===== src/rtl/mips_pkg.sv =====
// Shared MIPS definitions: fetch FSM states, reset vector, field widths and the
// opcode/funct encodings already used by the control unit.
package mips_pkg;

    localparam int unsigned INSTR_W = 32;
    localparam int unsigned OP_W    = 6;
    localparam int unsigned FUNC_W  = 6;

    localparam logic [31:0] RESET_PC_DEFAULT = 32'h0000_0000;

    typedef enum logic [1:0] {
        IDLE = 2'd0,
        REQ  = 2'd1,
        HOLD = 2'd2
    } fetch_state_e;

    localparam logic [OP_W-1:0] OP_RTYPE = 6'h00;
    localparam logic [OP_W-1:0] OP_J     = 6'h02;
    localparam logic [OP_W-1:0] OP_JAL   = 6'h03;
    localparam logic [OP_W-1:0] OP_BEQ   = 6'h04;
    localparam logic [OP_W-1:0] OP_BNE   = 6'h05;
    localparam logic [OP_W-1:0] OP_ADDI  = 6'h08;
    localparam logic [OP_W-1:0] OP_SLTI  = 6'h0a;
    localparam logic [OP_W-1:0] OP_ANDI  = 6'h0c;
    localparam logic [OP_W-1:0] OP_ORI   = 6'h0d;
    localparam logic [OP_W-1:0] OP_LUI   = 6'h0f;
    localparam logic [OP_W-1:0] OP_LW    = 6'h23;
    localparam logic [OP_W-1:0] OP_SW    = 6'h2b;

    localparam logic [FUNC_W-1:0] FN_SLL = 6'h00;
    localparam logic [FUNC_W-1:0] FN_SRL = 6'h02;
    localparam logic [FUNC_W-1:0] FN_JR  = 6'h08;
    localparam logic [FUNC_W-1:0] FN_ADD = 6'h20;
    localparam logic [FUNC_W-1:0] FN_SUB = 6'h22;
    localparam logic [FUNC_W-1:0] FN_AND = 6'h24;
    localparam logic [FUNC_W-1:0] FN_OR  = 6'h25;
    localparam logic [FUNC_W-1:0] FN_SLT = 6'h2a;

    function automatic logic [OP_W-1:0] instr_op(input logic [INSTR_W-1:0] instr);
        return instr[31:26];
    endfunction

    function automatic logic [FUNC_W-1:0] instr_func(input logic [INSTR_W-1:0] instr);
        return instr[5:0];
    endfunction

endpackage


===== src/rtl/pc_register.sv =====
// Fetch PC bookkeeping: sequential increment, redirect capture while a request is
// outstanding (pending_pc/drop_q), and redirect select once the memory answers.
module pc_register
    import mips_pkg::*;
#(
    parameter int unsigned         ADDR_W   = 32,
    parameter logic [ADDR_W-1:0]   RESET_PC = '0
) (
    input  logic              clk_in,
    input  logic              reset_in,
    input  logic              is_req,
    input  logic              is_hold,
    input  logic              imem_ack_in,
    input  logic              redirect_in,
    input  logic [ADDR_W-1:0] target_in,
    output logic [ADDR_W-1:0] fetch_pc,
    output logic              drop_q,
    output logic              accept
);

    logic [ADDR_W-1:0] pending_pc;
    logic [ADDR_W-1:0] target_aligned;

    assign target_aligned = {target_in[ADDR_W-1:2], 2'b00};

    // The returning word is kept only if no redirect is pending or arriving now.
    assign accept = is_req && imem_ack_in && !drop_q && !redirect_in;

    always_ff @(posedge clk_in or posedge reset_in) begin
        if (reset_in) begin
            fetch_pc   <= RESET_PC;
            pending_pc <= '0;
            drop_q     <= 1'b0;
        end else if (is_req) begin
            if (imem_ack_in) begin
                if (!drop_q && !redirect_in) begin
                    fetch_pc <= fetch_pc + ADDR_W'(4);
                end else begin
                    fetch_pc <= redirect_in ? target_aligned : pending_pc;
                    drop_q   <= 1'b0;
                end
            end else if (redirect_in) begin
                // Address must stay stable until ack; remember the latest target.
                pending_pc <= target_aligned;
                drop_q     <= 1'b1;
            end
        end else if (is_hold && redirect_in) begin
            fetch_pc <= target_aligned;
        end
    end

endmodule


===== src/rtl/instr_fetch_unit.sv =====
// Fetch stage: one outstanding req/ack to instruction memory, holds the fetched
// instruction for decode and honours branch/jump redirects.
module instr_fetch_unit
    import mips_pkg::*;
#(
    parameter int unsigned       ADDR_W   = 32,
    parameter logic [ADDR_W-1:0] RESET_PC = ADDR_W'(RESET_PC_DEFAULT)
) (
    input  logic               clk_in,
    input  logic               reset_in,
    output logic               imem_req_out,
    output logic [ADDR_W-1:0]  imem_addr_out,
    input  logic               imem_ack_in,
    input  logic [INSTR_W-1:0] imem_rdata_in,
    input  logic               stall_in,
    input  logic               redirect_in,
    input  logic [ADDR_W-1:0]  target_in,
    output logic               valid_out,
    output logic [INSTR_W-1:0] instr_out,
    output logic [OP_W-1:0]    op_out,
    output logic [FUNC_W-1:0]  func_out,
    output logic [ADDR_W-1:0]  pc_out,
    output logic [ADDR_W-1:0]  pc_plus4_out
);

    fetch_state_e      state_q, state_d;
    logic [ADDR_W-1:0] fetch_pc;
    logic              drop_q;
    logic              accept;
    logic              release_hold;
    logic              is_req;
    logic              is_hold;

    assign is_req  = (state_q == REQ);
    assign is_hold = (state_q == HOLD);

    // Redirect leaves HOLD even when decode is stalled.
    assign release_hold = is_hold && (redirect_in || !stall_in);

    pc_register #(
        .ADDR_W   (ADDR_W),
        .RESET_PC (RESET_PC)
    ) u_pc_register (
        .clk_in      (clk_in),
        .reset_in    (reset_in),
        .is_req      (is_req),
        .is_hold     (is_hold),
        .imem_ack_in (imem_ack_in),
        .redirect_in (redirect_in),
        .target_in   (target_in),
        .fetch_pc    (fetch_pc),
        .drop_q      (drop_q),
        .accept      (accept)
    );

    always_ff @(posedge clk_in or posedge reset_in) begin
        if (reset_in) begin
            state_q <= IDLE;
        end else begin
            state_q <= state_d;
        end
    end

    always_comb begin
        state_d      = state_q;
        imem_req_out = 1'b0;
        case (state_q)
            IDLE: state_d = REQ;
            REQ: begin
                imem_req_out = 1'b1;
                if (accept) begin
                    state_d = HOLD;
                end
            end
            HOLD: begin
                if (release_hold) begin
                    state_d = REQ;
                end
            end
            default: state_d = IDLE;
        endcase
    end

    assign imem_addr_out = fetch_pc;

    always_ff @(posedge clk_in or posedge reset_in) begin
        if (reset_in) begin
            valid_out <= 1'b0;
            instr_out <= '0;
            pc_out    <= '0;
        end else if (accept) begin
            valid_out <= 1'b1;
            instr_out <= imem_rdata_in;
            pc_out    <= fetch_pc;
        end else if (release_hold) begin
            valid_out <= 1'b0;
        end
    end

    assign op_out       = instr_op(instr_out);
    assign func_out     = instr_func(instr_out);
    assign pc_plus4_out = pc_out + ADDR_W'(4);

endmodule


===== config.mk =====
export PLATFORM = ihp-sg13g2
export DESIGN_NAME = instr_fetch_unit
export DESIGN_NICKNAME = d
export VERILOG_FILES = /design/src/rtl/mips_pkg.sv /design/src/rtl/pc_register.sv /design/src/rtl/instr_fetch_unit.sv
export SDC_FILE = /design/constraint.sdc
export NUM_CORES = 1
export LEC_CHECK = 0
export ABC_CLOCK_PERIOD_IN_PS = 2870
export BUFFER_PORTS_ARGS = -buffer_cell sg13g2_buf_2
export CAP_MARGIN = 20
export CORE_MARGIN = 22
export CORE_UTILIZATION = 48
export DETAILED_ROUTE_END_ITERATION = 10
export HOLD_SLACK_MARGIN = 0.15
export PLACE_DENSITY = 0.78
export SLEW_MARGIN = 20
export SYNTH_ARGS = -nofsm -noshare
export SYNTH_HDL_FRONTEND = slang
export SYNTH_SLANG_ARGS = --single-unit

===== constraint.sdc =====
create_clock -name clk_in -period 2.87 [get_ports clk_in]
set_clock_uncertainty 0.1 [all_clocks]
set_input_delay 0.1435 -clock clk_in [delete_from_list [all_inputs] [get_ports clk_in]]
set_output_delay 0.1435 -clock clk_in [all_outputs]
set_load 0.005 [all_outputs]

==> flow_summary.ini, run 1 <==
[yosys]
syn_area_sq_um = 12300
yosysWarnings = 1
yosysUniqueCellTypes = 32
synth_nets = 727
syn_avg_cell_area_sq_um = 18.7
ys_seq_area_share_pct = 52.7
synth_seq_cells = 132
synthCells = 658
synth_flop_cell = dfrbpq_1

[floorplan]
num_rows = 42
dieArea_sq_um = 41600
die-width_um = 204
die_height_um = 204
core-area_sq_um = 25300
ios = 211
tap_cells = 0
start_util_pct = 48.5

[place]
gp_congestion = 0.597
dpl_cell_area_sq_um = 14200
place.detailed.hpwl_um = 22600
io_buffers = 208

[timing]
hold_violations = 0
max_freq_ghz = 0.410
drv_fanout = 1
timing.slew.headroom_pct = 75.9
layout_min_cycle_time_ps = 2440
rsz0062_at_grt = false
tightestPinTransition_ps = 604
maxSlewViolCount = 0
setup_tns_ps = 0
setup_viol = 0
finalCritPeriodShare_pct = 85.0

[flow_run]
maxCapViolations = 0

[power_and_ir_drop]
intPower_mw = 6.37
p_sw_mw = 2.15
power.share.sequential_pct = 48.1
peakVddDrop_v = 0.00431
p_clk_share_pct = 27.4
switching_share_pct = 25.2
power_leakage_nw = 680
p_per_area_nw_per_um2 = 506
p_comb_share_pct = 24.6

[critical_path]
reg2reg_depth = 10
worstPathRequired_ps = 2630
cp_data_arrival_time_ps = 2190
end_kind = output pin
critPathLaunchType = register
r2r-start = state_q[0]
r2r-end = u_pc_register.fetch_pc[28]
r2r_slack_ps = 930
cp_max_fo = 8
path_class = register to output pin
endpoint = pc_plus4_out[24]
worstSetupStartpoint = pc_out[2]

[finish]
nets = 1064
layout-drive-gt1-share_pct = 26.5
final_cell_mix = buf_2 (210), dfrbpq_1 (132), mux2_1 (86)
final_core_util_pct = 66.6
syn2layout_area_growth_pct = 37.3
antenna_cells = 0
fin_area_sq_um = 16900
final_common_cell = buf_2

[global_route]
grt_usage_pct = 9.72
grt_max_degree = 17
overflow = 0
antenna_found_initial = 0
grt_pass1_wl_um = 46200
grt_pass1_vias = 6444

[routing]
wl_metal3_um = 13500
drc = 0
drt_iter0_drc = 412
wirelength_um = 30400
routedWlPerCell_um = 30.5
vias_per_cell = 6.13
num_vias = 6112
wl_metal4_um = 1010
drt-metal2-wl_um = 15900
antenna_left = 0
drtPass1Iterations = 5

[clock_network]
h-tree-depth = 5
clk_latency_ps = 380
cts_tree = done
cts_resized = 0
root_buffer = buf_8
numCtsBuffers = 49
clk_pin_slew_worst_paths_ps = 20
cts_sinks = 132
cts_buffer_depth = 3

[status]
violations = fanout limit
status = finished, violations left

[min_path]
min_path_type = register to register
-- sequential cells by signal, summed over array words and instances, names as in the netlist --
register                  flops
instr_out                    32
pc_out                       32
state_q                       2
u_pc_register.drop_q          1
u_pc_register.fetch_pc       32
u_pc_register.pending_pc     32
valid_out                     1
-- cell type report --
| cell class | count | area (sq um) |
|---|---|---|
| inverters | 17 | 94.3 |
| flip-flops and latches | 132 | 6470 |
| fillers | 1153 | 8450 |
| clock buffers | 49 | 1500 |
| clock inverters | 4 | 21.8 |
| multi-input cells | 440 | 5150 |
| repair buffers | 355 | 3620 |
-- cells in the mapped netlist (4+ instances only) --
library cell	instances	area share, %
nand2b_1	4	0.30
and3_1	23	2.4
nand4_1	21	1.9
a22oi_1	9	0.80
o21ai_1	53	3.9
nor3_1	9	0.67
nor2_1	25	1.5
dfrbpq_1	132	53
nor4_1	8	0.71
and4_1	4	0.47
a21o_1	9	0.93
and2_1	12	0.89
a221oi_1	17	2.0
mux2_1	86	13
xor2_1	6	0.71
or4_1	4	0.47
nor2b_1	5	0.37
nand3_1	34	2.5
xnor2_1	23	2.7
a21oi_1	22	1.6
buf_1	53	3.1
buf_2	13	0.96
inv_1	16	0.71
nand2_1	55	3.3
-- routing by layer --
layer / share of wire (%) / global-route usage (%)
Metal2: 52 / 24.4
Metal3: 44 / 15.3
Metal4: 3.3 / 0.235
Metal5: 0.0066 / 0
-- worst max-delay path, cell delays in order, from the launching register on --
cell,delay (ps)
dfrbpq_1,250
and4_1,270
nand4_1,240
nor3_1,520
buf_1,230
nand3_1,120
xnor2_1,110
buf_2,90
-- stage by stage --
step	setup WS, ps	hold WS (ps)	power [mW]	instances
floorplan	163	157	5.06	658
global placement	855	169	6.06	874
detailed placement	808	172	6.11	874
CTS	404	179	8.54	997
global route	221	172	8.94	997
finish	432	178	8.52	997
-- cells by family (layout without fill, tap and decap cells) --
logic type	Yosys count	after routing	synth area share, %
AOI/OAI and AO/OA	110	110	9.28
and+or+nand+nor	215	215	16.5
DFF	132	132	52.7
buffers and inverters	86	425	5.37
muxes	86	86	12.7
xor gates and xnor gates	29	29	3.43
-- repair_timing --
item	in CTS	in global routing
endpoints found under the hold margin	103	0
hold buffers	70	0
setup endpoints to repair	0	0
setup buffers	0	0
-- worst min-delay path by stage --
| stage | start | endpoint | slack (ps) | depth (start not counted) |
|---|---|---|---|---|
| finish | u_pc_register.pending_pc[0] | u_pc_register.pending_pc[0] | 180 | 1 |
| global route | imem_rdata_in[20] | instr_out[20] | 170 | 3 |
| CTS | u_pc_register.pending_pc[0] | u_pc_register.pending_pc[0] | 180 | 1 |
| detailed placement | u_pc_register.pending_pc[0] | u_pc_register.pending_pc[0] | 170 | 1 |
| global placement | u_pc_register.pending_pc[0] | u_pc_register.pending_pc[0] | 170 | 1 |
| floorplan | u_pc_register.pending_pc[0] | u_pc_register.pending_pc[0] | 160 | 1 |
-- power groups by stage --
stage	clock, mW	sequential [mW]	combinational, mW
3_3_place_gp	0	4.08	1.98
5_1_grt	2.45	4.19	2.31
6_report	2.33	4.10	2.10
3_5_place_dp	0	4.11	2.00
4_1_cts	2.34	4.10	2.10
2_1_floorplan	0	3.96	1.10
(Power assumes the default switching activity.)
==> run 2: changes to the inputs <==
Settings changed: ABC_CLOCK_PERIOD_IN_PS 2870 to 2300, CORE_UTILIZATION 48 to 53, PLACE_DENSITY 0.78 to 0.82.
Clock period 2.87 ns to 2.3 ns, I/O delays scaled along.
==> run 2 against run 1 <==
  * The flow still finishes with violations (fanout limit)
  * Largest power group unchanged
  * Hold slack is essentially flat
  * Routed wire length up 5.7%
  * Setup slack lost 180 ps
  * Global-route usage grew 1.3 points
  * Largest cell class unchanged
  * Register-to-register slack worse by 460 ps
==> flow_summary.ini, run 2 (synthesis gave the netlist of run 1 again) <==
[status]
status = finished, violations left
violations = fanout limit

[critical_path]
crit_path_cell_trace = and4_1 -> nand4_1 -> buf_2 -> nor3_2 -> buf_1 -> nand3_1 -> xnor2_1 -> buf_2
path_class = register to output pin
critPathLaunchType = register
critPathSlowestCell = and4_1
worstPathRequired_ps = 2090
cp_max_fo = 7
crit_path_max_incr_delay_ps = 270
cp_data_arrival_time_ps = 1830
path_common_cell = buf_2
end_kind = output pin

[routing]
num_vias = 6406
routedWlPerCell_um = 32.1
wirelength_um = 32100
vias_per_cell = 6.41
antenna_left = 0
drtPass1Iterations = 5
drt_iter0_drc = 482
drc = 0

[timing]
fin_ws_ps = 252
finalCritPeriodShare_pct = 89.0
hold_violations = 0
max_freq_ghz = 0.488
drv_fanout = 1
layout_min_cycle_time_ps = 2050
tightestPinTransition_ps = 511
timing.slew.headroom_pct = 79.6
maxSlewViolCount = 0
setup_tns_ps = 0
setup_viol = 0
rsz0062_at_grt = false

[min_path]
min_path_type = register to register

[finish]
nets = 1067
final_common_cell = buf_2
layout-drive-gt1-share_pct = 27.6
fill_cells = 912
antenna_cells = 0
final_core_util_pct = 73.7
finalNonFillerCells = 1000
syn2layout_area_growth_pct = 37.7
final_cell_mix = buf_2 (219), dfrbpq_1 (132), mux2_1 (86)

[global_route]
antenna_found_initial = 0
grt_max_degree = 17
overflow = 0
grt_pass1_wl_um = 48400
grt_pass1_vias = 6393
grt_usage_pct = 11.0

[power_and_ir_drop]
p_comb_share_pct = 24.8
peakVddDrop_v = 0.00519
power_leakage_nw = 541
p_per_area_nw_per_um2 = 635
p_clk_share_pct = 27.2
p_sw_mw = 2.78
intPower_mw = 7.95
switching_share_pct = 25.9
power.share.sequential_pct = 48.0

[floorplan]
start_util_pct = 53.5
dieArea_sq_um = 38500
tap_cells = 0
num_rows = 40
die-width_um = 196
ios = 211
die_height_um = 196
core-area_sq_um = 22900

[place]
io_buffers = 208
place_worst_setup_slack_ps = 393
dp.cells = 877
place.detailed.hpwl_um = 23000
gp_congestion = 0.589

[clock_network]
numCtsBuffers = 49
h-tree-depth = 5
cts_tree = done
root_buffer = buf_8
cts_sinks = 132
clk_pin_slew_worst_paths_ps = 30
clk_latency_ps = 370
cts_buffer_depth = 3

[flow_run]
maxCapViolations = 0
==> run 2: power groups by stage <==
stage               clock network (mW)  logic (mW)  registers, mW
finish                            2.91        2.67           5.15
global route                      3.02        2.92           5.25
CTS                               2.90        2.65           5.12
detailed placement                   0        2.53           5.14
global placement                     0        2.47           5.09
floorplan                            0        1.38           4.93
==> run 2: final cells by class <==
type,instances,area (sq um),share of cell area (%)
Multi-Input combinational cell,440,5150,30.5
Inverter,17,96.2,0.569
Timing Repair Buffer,358,3650,21.6
Clock buffer,49,1500,8.90
Sequential cell,132,6470,38.3
Clock inverter,4,21.8,0.129
==> run 2: metal layers <==
layer	GRT usage (%)	vias to the layer above	wire length, um
Metal1	-	3122	-
Metal5	0	-	15
Metal2	28.4	2973	16600
Metal4	0.739	4	2010
Metal3	16.4	307	13500
==> run 2: per-stage QoR <==
stage	instance area, sq um	power, mW	hold slack, ps
2_1_floorplan	12300	6.30	144
3_3_place_gp	14200	7.56	167
3_5_place_dp	14200	7.66	171
4_1_cts	16900	10.7	178
5_1_grt	16900	11.2	173
6_report	16900	10.7	178
==> run 2: final timing paths <==
check | to | from | slack [ps] | cells after the start
max | pc_plus4_out[24] | pc_out[2] | 250 | 8
min in group asynchronous | u_pc_register.pending_pc[27] | reset_in | 440 | 4
min | u_pc_register.pending_pc[0] | u_pc_register.pending_pc[0] | 180 | 1
max reg2reg | u_pc_register.fetch_pc[30] | u_pc_register.fetch_pc[2] | 470 | 6
max in group asynchronous | instr_out[30] | reset_in | 1040 | 6
min reg2reg | u_pc_register.pending_pc[0] | u_pc_register.pending_pc[0] | 180 | 1
==> run 2: critical path, delay by kind of cell, from the launching register on <==
kind	cells	cell delay (ps)
DFF	1	260
and+or+nand+nor	4	740
buffers and inverters	3	360
xor gates and xnor gates	1	120
==> run 2: repair_timing <==
item,CTS,global route
gates resized for setup,1,0
pin swaps,0,1
hold endpoints to repair,132,0
endpoints found under the setup margin,1,1
setup buffers,0,2
hold buffers,68,0
==> run 3: changes to the inputs <==
Settings changed: CELL_PAD_IN_SITES_DETAIL_PLACEMENT set to 1, CELL_PAD_IN_SITES_GLOBAL_PLACEMENT set to 1, CORE_UTILIZATION 53 to 42, PLACE_DENSITY 0.82 to unset, PLACE_DENSITY_LB_ADDON set to 0.1.
==> run 3 against run 2 <==
  * The run still ends with fanout limit unresolved
  * Sequential share of layout area up 0.074 points
  * Critical path type unchanged
  * Sequential power about the same
  * First-iteration DRC count down 34%
  * Register-to-register slack better by 50 ps
  * Flip-flop and latch count unchanged
  * Routed wire length up 6.3%
  * Critical path depth unchanged
  * Clock power about the same
  * Global-route usage down 1.3 points
  * Non-clock buffer count unchanged
  * Clock-buffer cell count unchanged
  * Largest power group unchanged
==> flow_summary.ini, run 3 (synthesis gave the netlist of run 1 again) <==
[finish]
layout-drive-gt1-share_pct = 27.3
nets = 1067
final_cell_mix = buf_2 (215), dfrbpq_1 (132), mux2_1 (86)
syn2layout_area_growth_pct = 37.4
antenna_cells = 0
final_common_cell = buf_2

[clock_network]
cts_sinks = 132
cts_buffer_depth = 3
numCtsBuffers = 49
root_buffer = buf_8
cts_tree = done
h-tree-depth = 5
clk_latency_ps = 370
clk_pin_slew_worst_paths_ps = 30

[routing]
drt-metal2-wl_um = 17000
wl_metal4_um = 656
drtPass1Iterations = 4
vias_per_cell = 6.19
wirelength_um = 34100
num_vias = 6190
antenna_left = 0
drt_iter0_drc = 316
drc = 0
routedWlPerCell_um = 34.1
wl_metal3_um = 16500

[critical_path]
r2r-start = u_pc_register.fetch_pc[2]
critPathLaunchType = register
end_kind = output pin
path_class = register to output pin
worstPathRequired_ps = 2090
cp_max_fo = 8
reg2reg_depth = 6
r2r_slack_ps = 520
cp_data_arrival_time_ps = 1830
r2r-end = u_pc_register.fetch_pc[30]

[floorplan]
num_rows = 45
core-area_sq_um = 29000
ios = 211
tap_cells = 0
die_height_um = 215
start_util_pct = 42.3
dieArea_sq_um = 46200
die-width_um = 215

[timing]
tightestPinTransition_ps = 414
max_freq_ghz = 0.489
timing.slew.headroom_pct = 83.5
drv_fanout = 1
finalCritPeriodShare_pct = 89.0
hold_violations = 0
setup_viol = 0
setup_tns_ps = 0
layout_min_cycle_time_ps = 2050
maxSlewViolCount = 0
rsz0062_at_grt = false
fin_hold_ws_ps = 191

[power_and_ir_drop]
fin_total_pwr_mw = 10.7
peakVddDrop_v = 0.00520
power_leakage_nw = 813
p_per_area_nw_per_um2 = 636

[min_path]
min_path_type = register to register
hp-start = u_pc_register.pending_pc[0]
min_delay_path_depth = 1
whs_endpoint = u_pc_register.pending_pc[0]

[global_route]
grt_max_degree = 17
grt_pass1_vias = 6665
grt_pass1_wl_um = 50500
antenna_found_initial = 0
overflow = 0
grt_usage_pct = 9.79

[place]
place.detailed.hpwl_um = 26100
gp_congestion = 0.595
io_buffers = 208

[status]
status = finished, violations left
violations = fanout limit

[flow_run]
maxCapViolations = 0
-- run 3: cell types whose count changed in the layout (fill, tap and decap cells not counted), sizes merged --
cell	delta
buf	+1
dlygate4sd3	-1
-- run 3: repair_timing --
action / 4_1_cts / 5_1_grt
setup buffers: 0 / 2
endpoints found under the setup margin: 7 / 8
gates resized for setup: 1 / 2
hold buffers: 67 / 0
endpoints found under the hold margin: 124 / 0
pin swaps: 0 / 1
-- run 3: cell type report --
class | count | area (sq um)
sequential | 132 | 6470
fill | 1803 | 12100
inverter | 17 | 96.2
clock buffer | 49 | 1500
multi-input combinational | 440 | 5160
clock inverter | 4 | 21.8
timing repair buffer | 358 | 3620
-- run 3: where the power goes --
part	total, mW	internal, mW	switching (mW)
Sequential	5.13	4.47	0.663
Combinational	2.68	1.40	1.28
Clock	2.91	2.06	0.850
Total	10.7	7.93	2.79
-- run 3: worst max-delay path by stage --
stage | end | from
global route | pc_plus4_out[31] | pc_out[2]
finish | pc_plus4_out[31] | pc_out[2]
global placement | pc_plus4_out[25] | pc_out[2]
CTS | pc_plus4_out[31] | pc_out[2]
detailed placement | pc_plus4_out[31] | pc_out[2]
floorplan | instr_out[0] | reset_in
-- run 3: stage by stage --
step / instances / setup WS [ps] / instance area [sq um] / util (%)
after floorplan: 658 / 723 / 12300 / -
after global placement: 878 / 430 / 14200 / 49.0
after detailed placement: 878 / 339 / 14200 / 49.0
after CTS: 998 / 26.1 / 16800 / 58.1
after global routing: 1000 / 24.8 / 16900 / 58.2
final: 1000 / 253 / 16900 / 58.2
-- run 3: per-layer routing --
metal   track usage (%)  part of all wire (%)  vias to the layer above
Metal1                -                     -                     3118
Metal2             23.3                    50                     2977
Metal3             16.3                    48                       95
Metal4            0.323                   1.9                        0
Metal5                0                     0                        -
-- run 3: critical path, cell delays in order (launching register included) --
cell      delay, ps
dfrbpq_1        250
and4_2          260
nand4_1         140
buf_4           110
nor3_2          160
buf_2           170
nand4_1         160
xnor2_1         130
buf_2           100
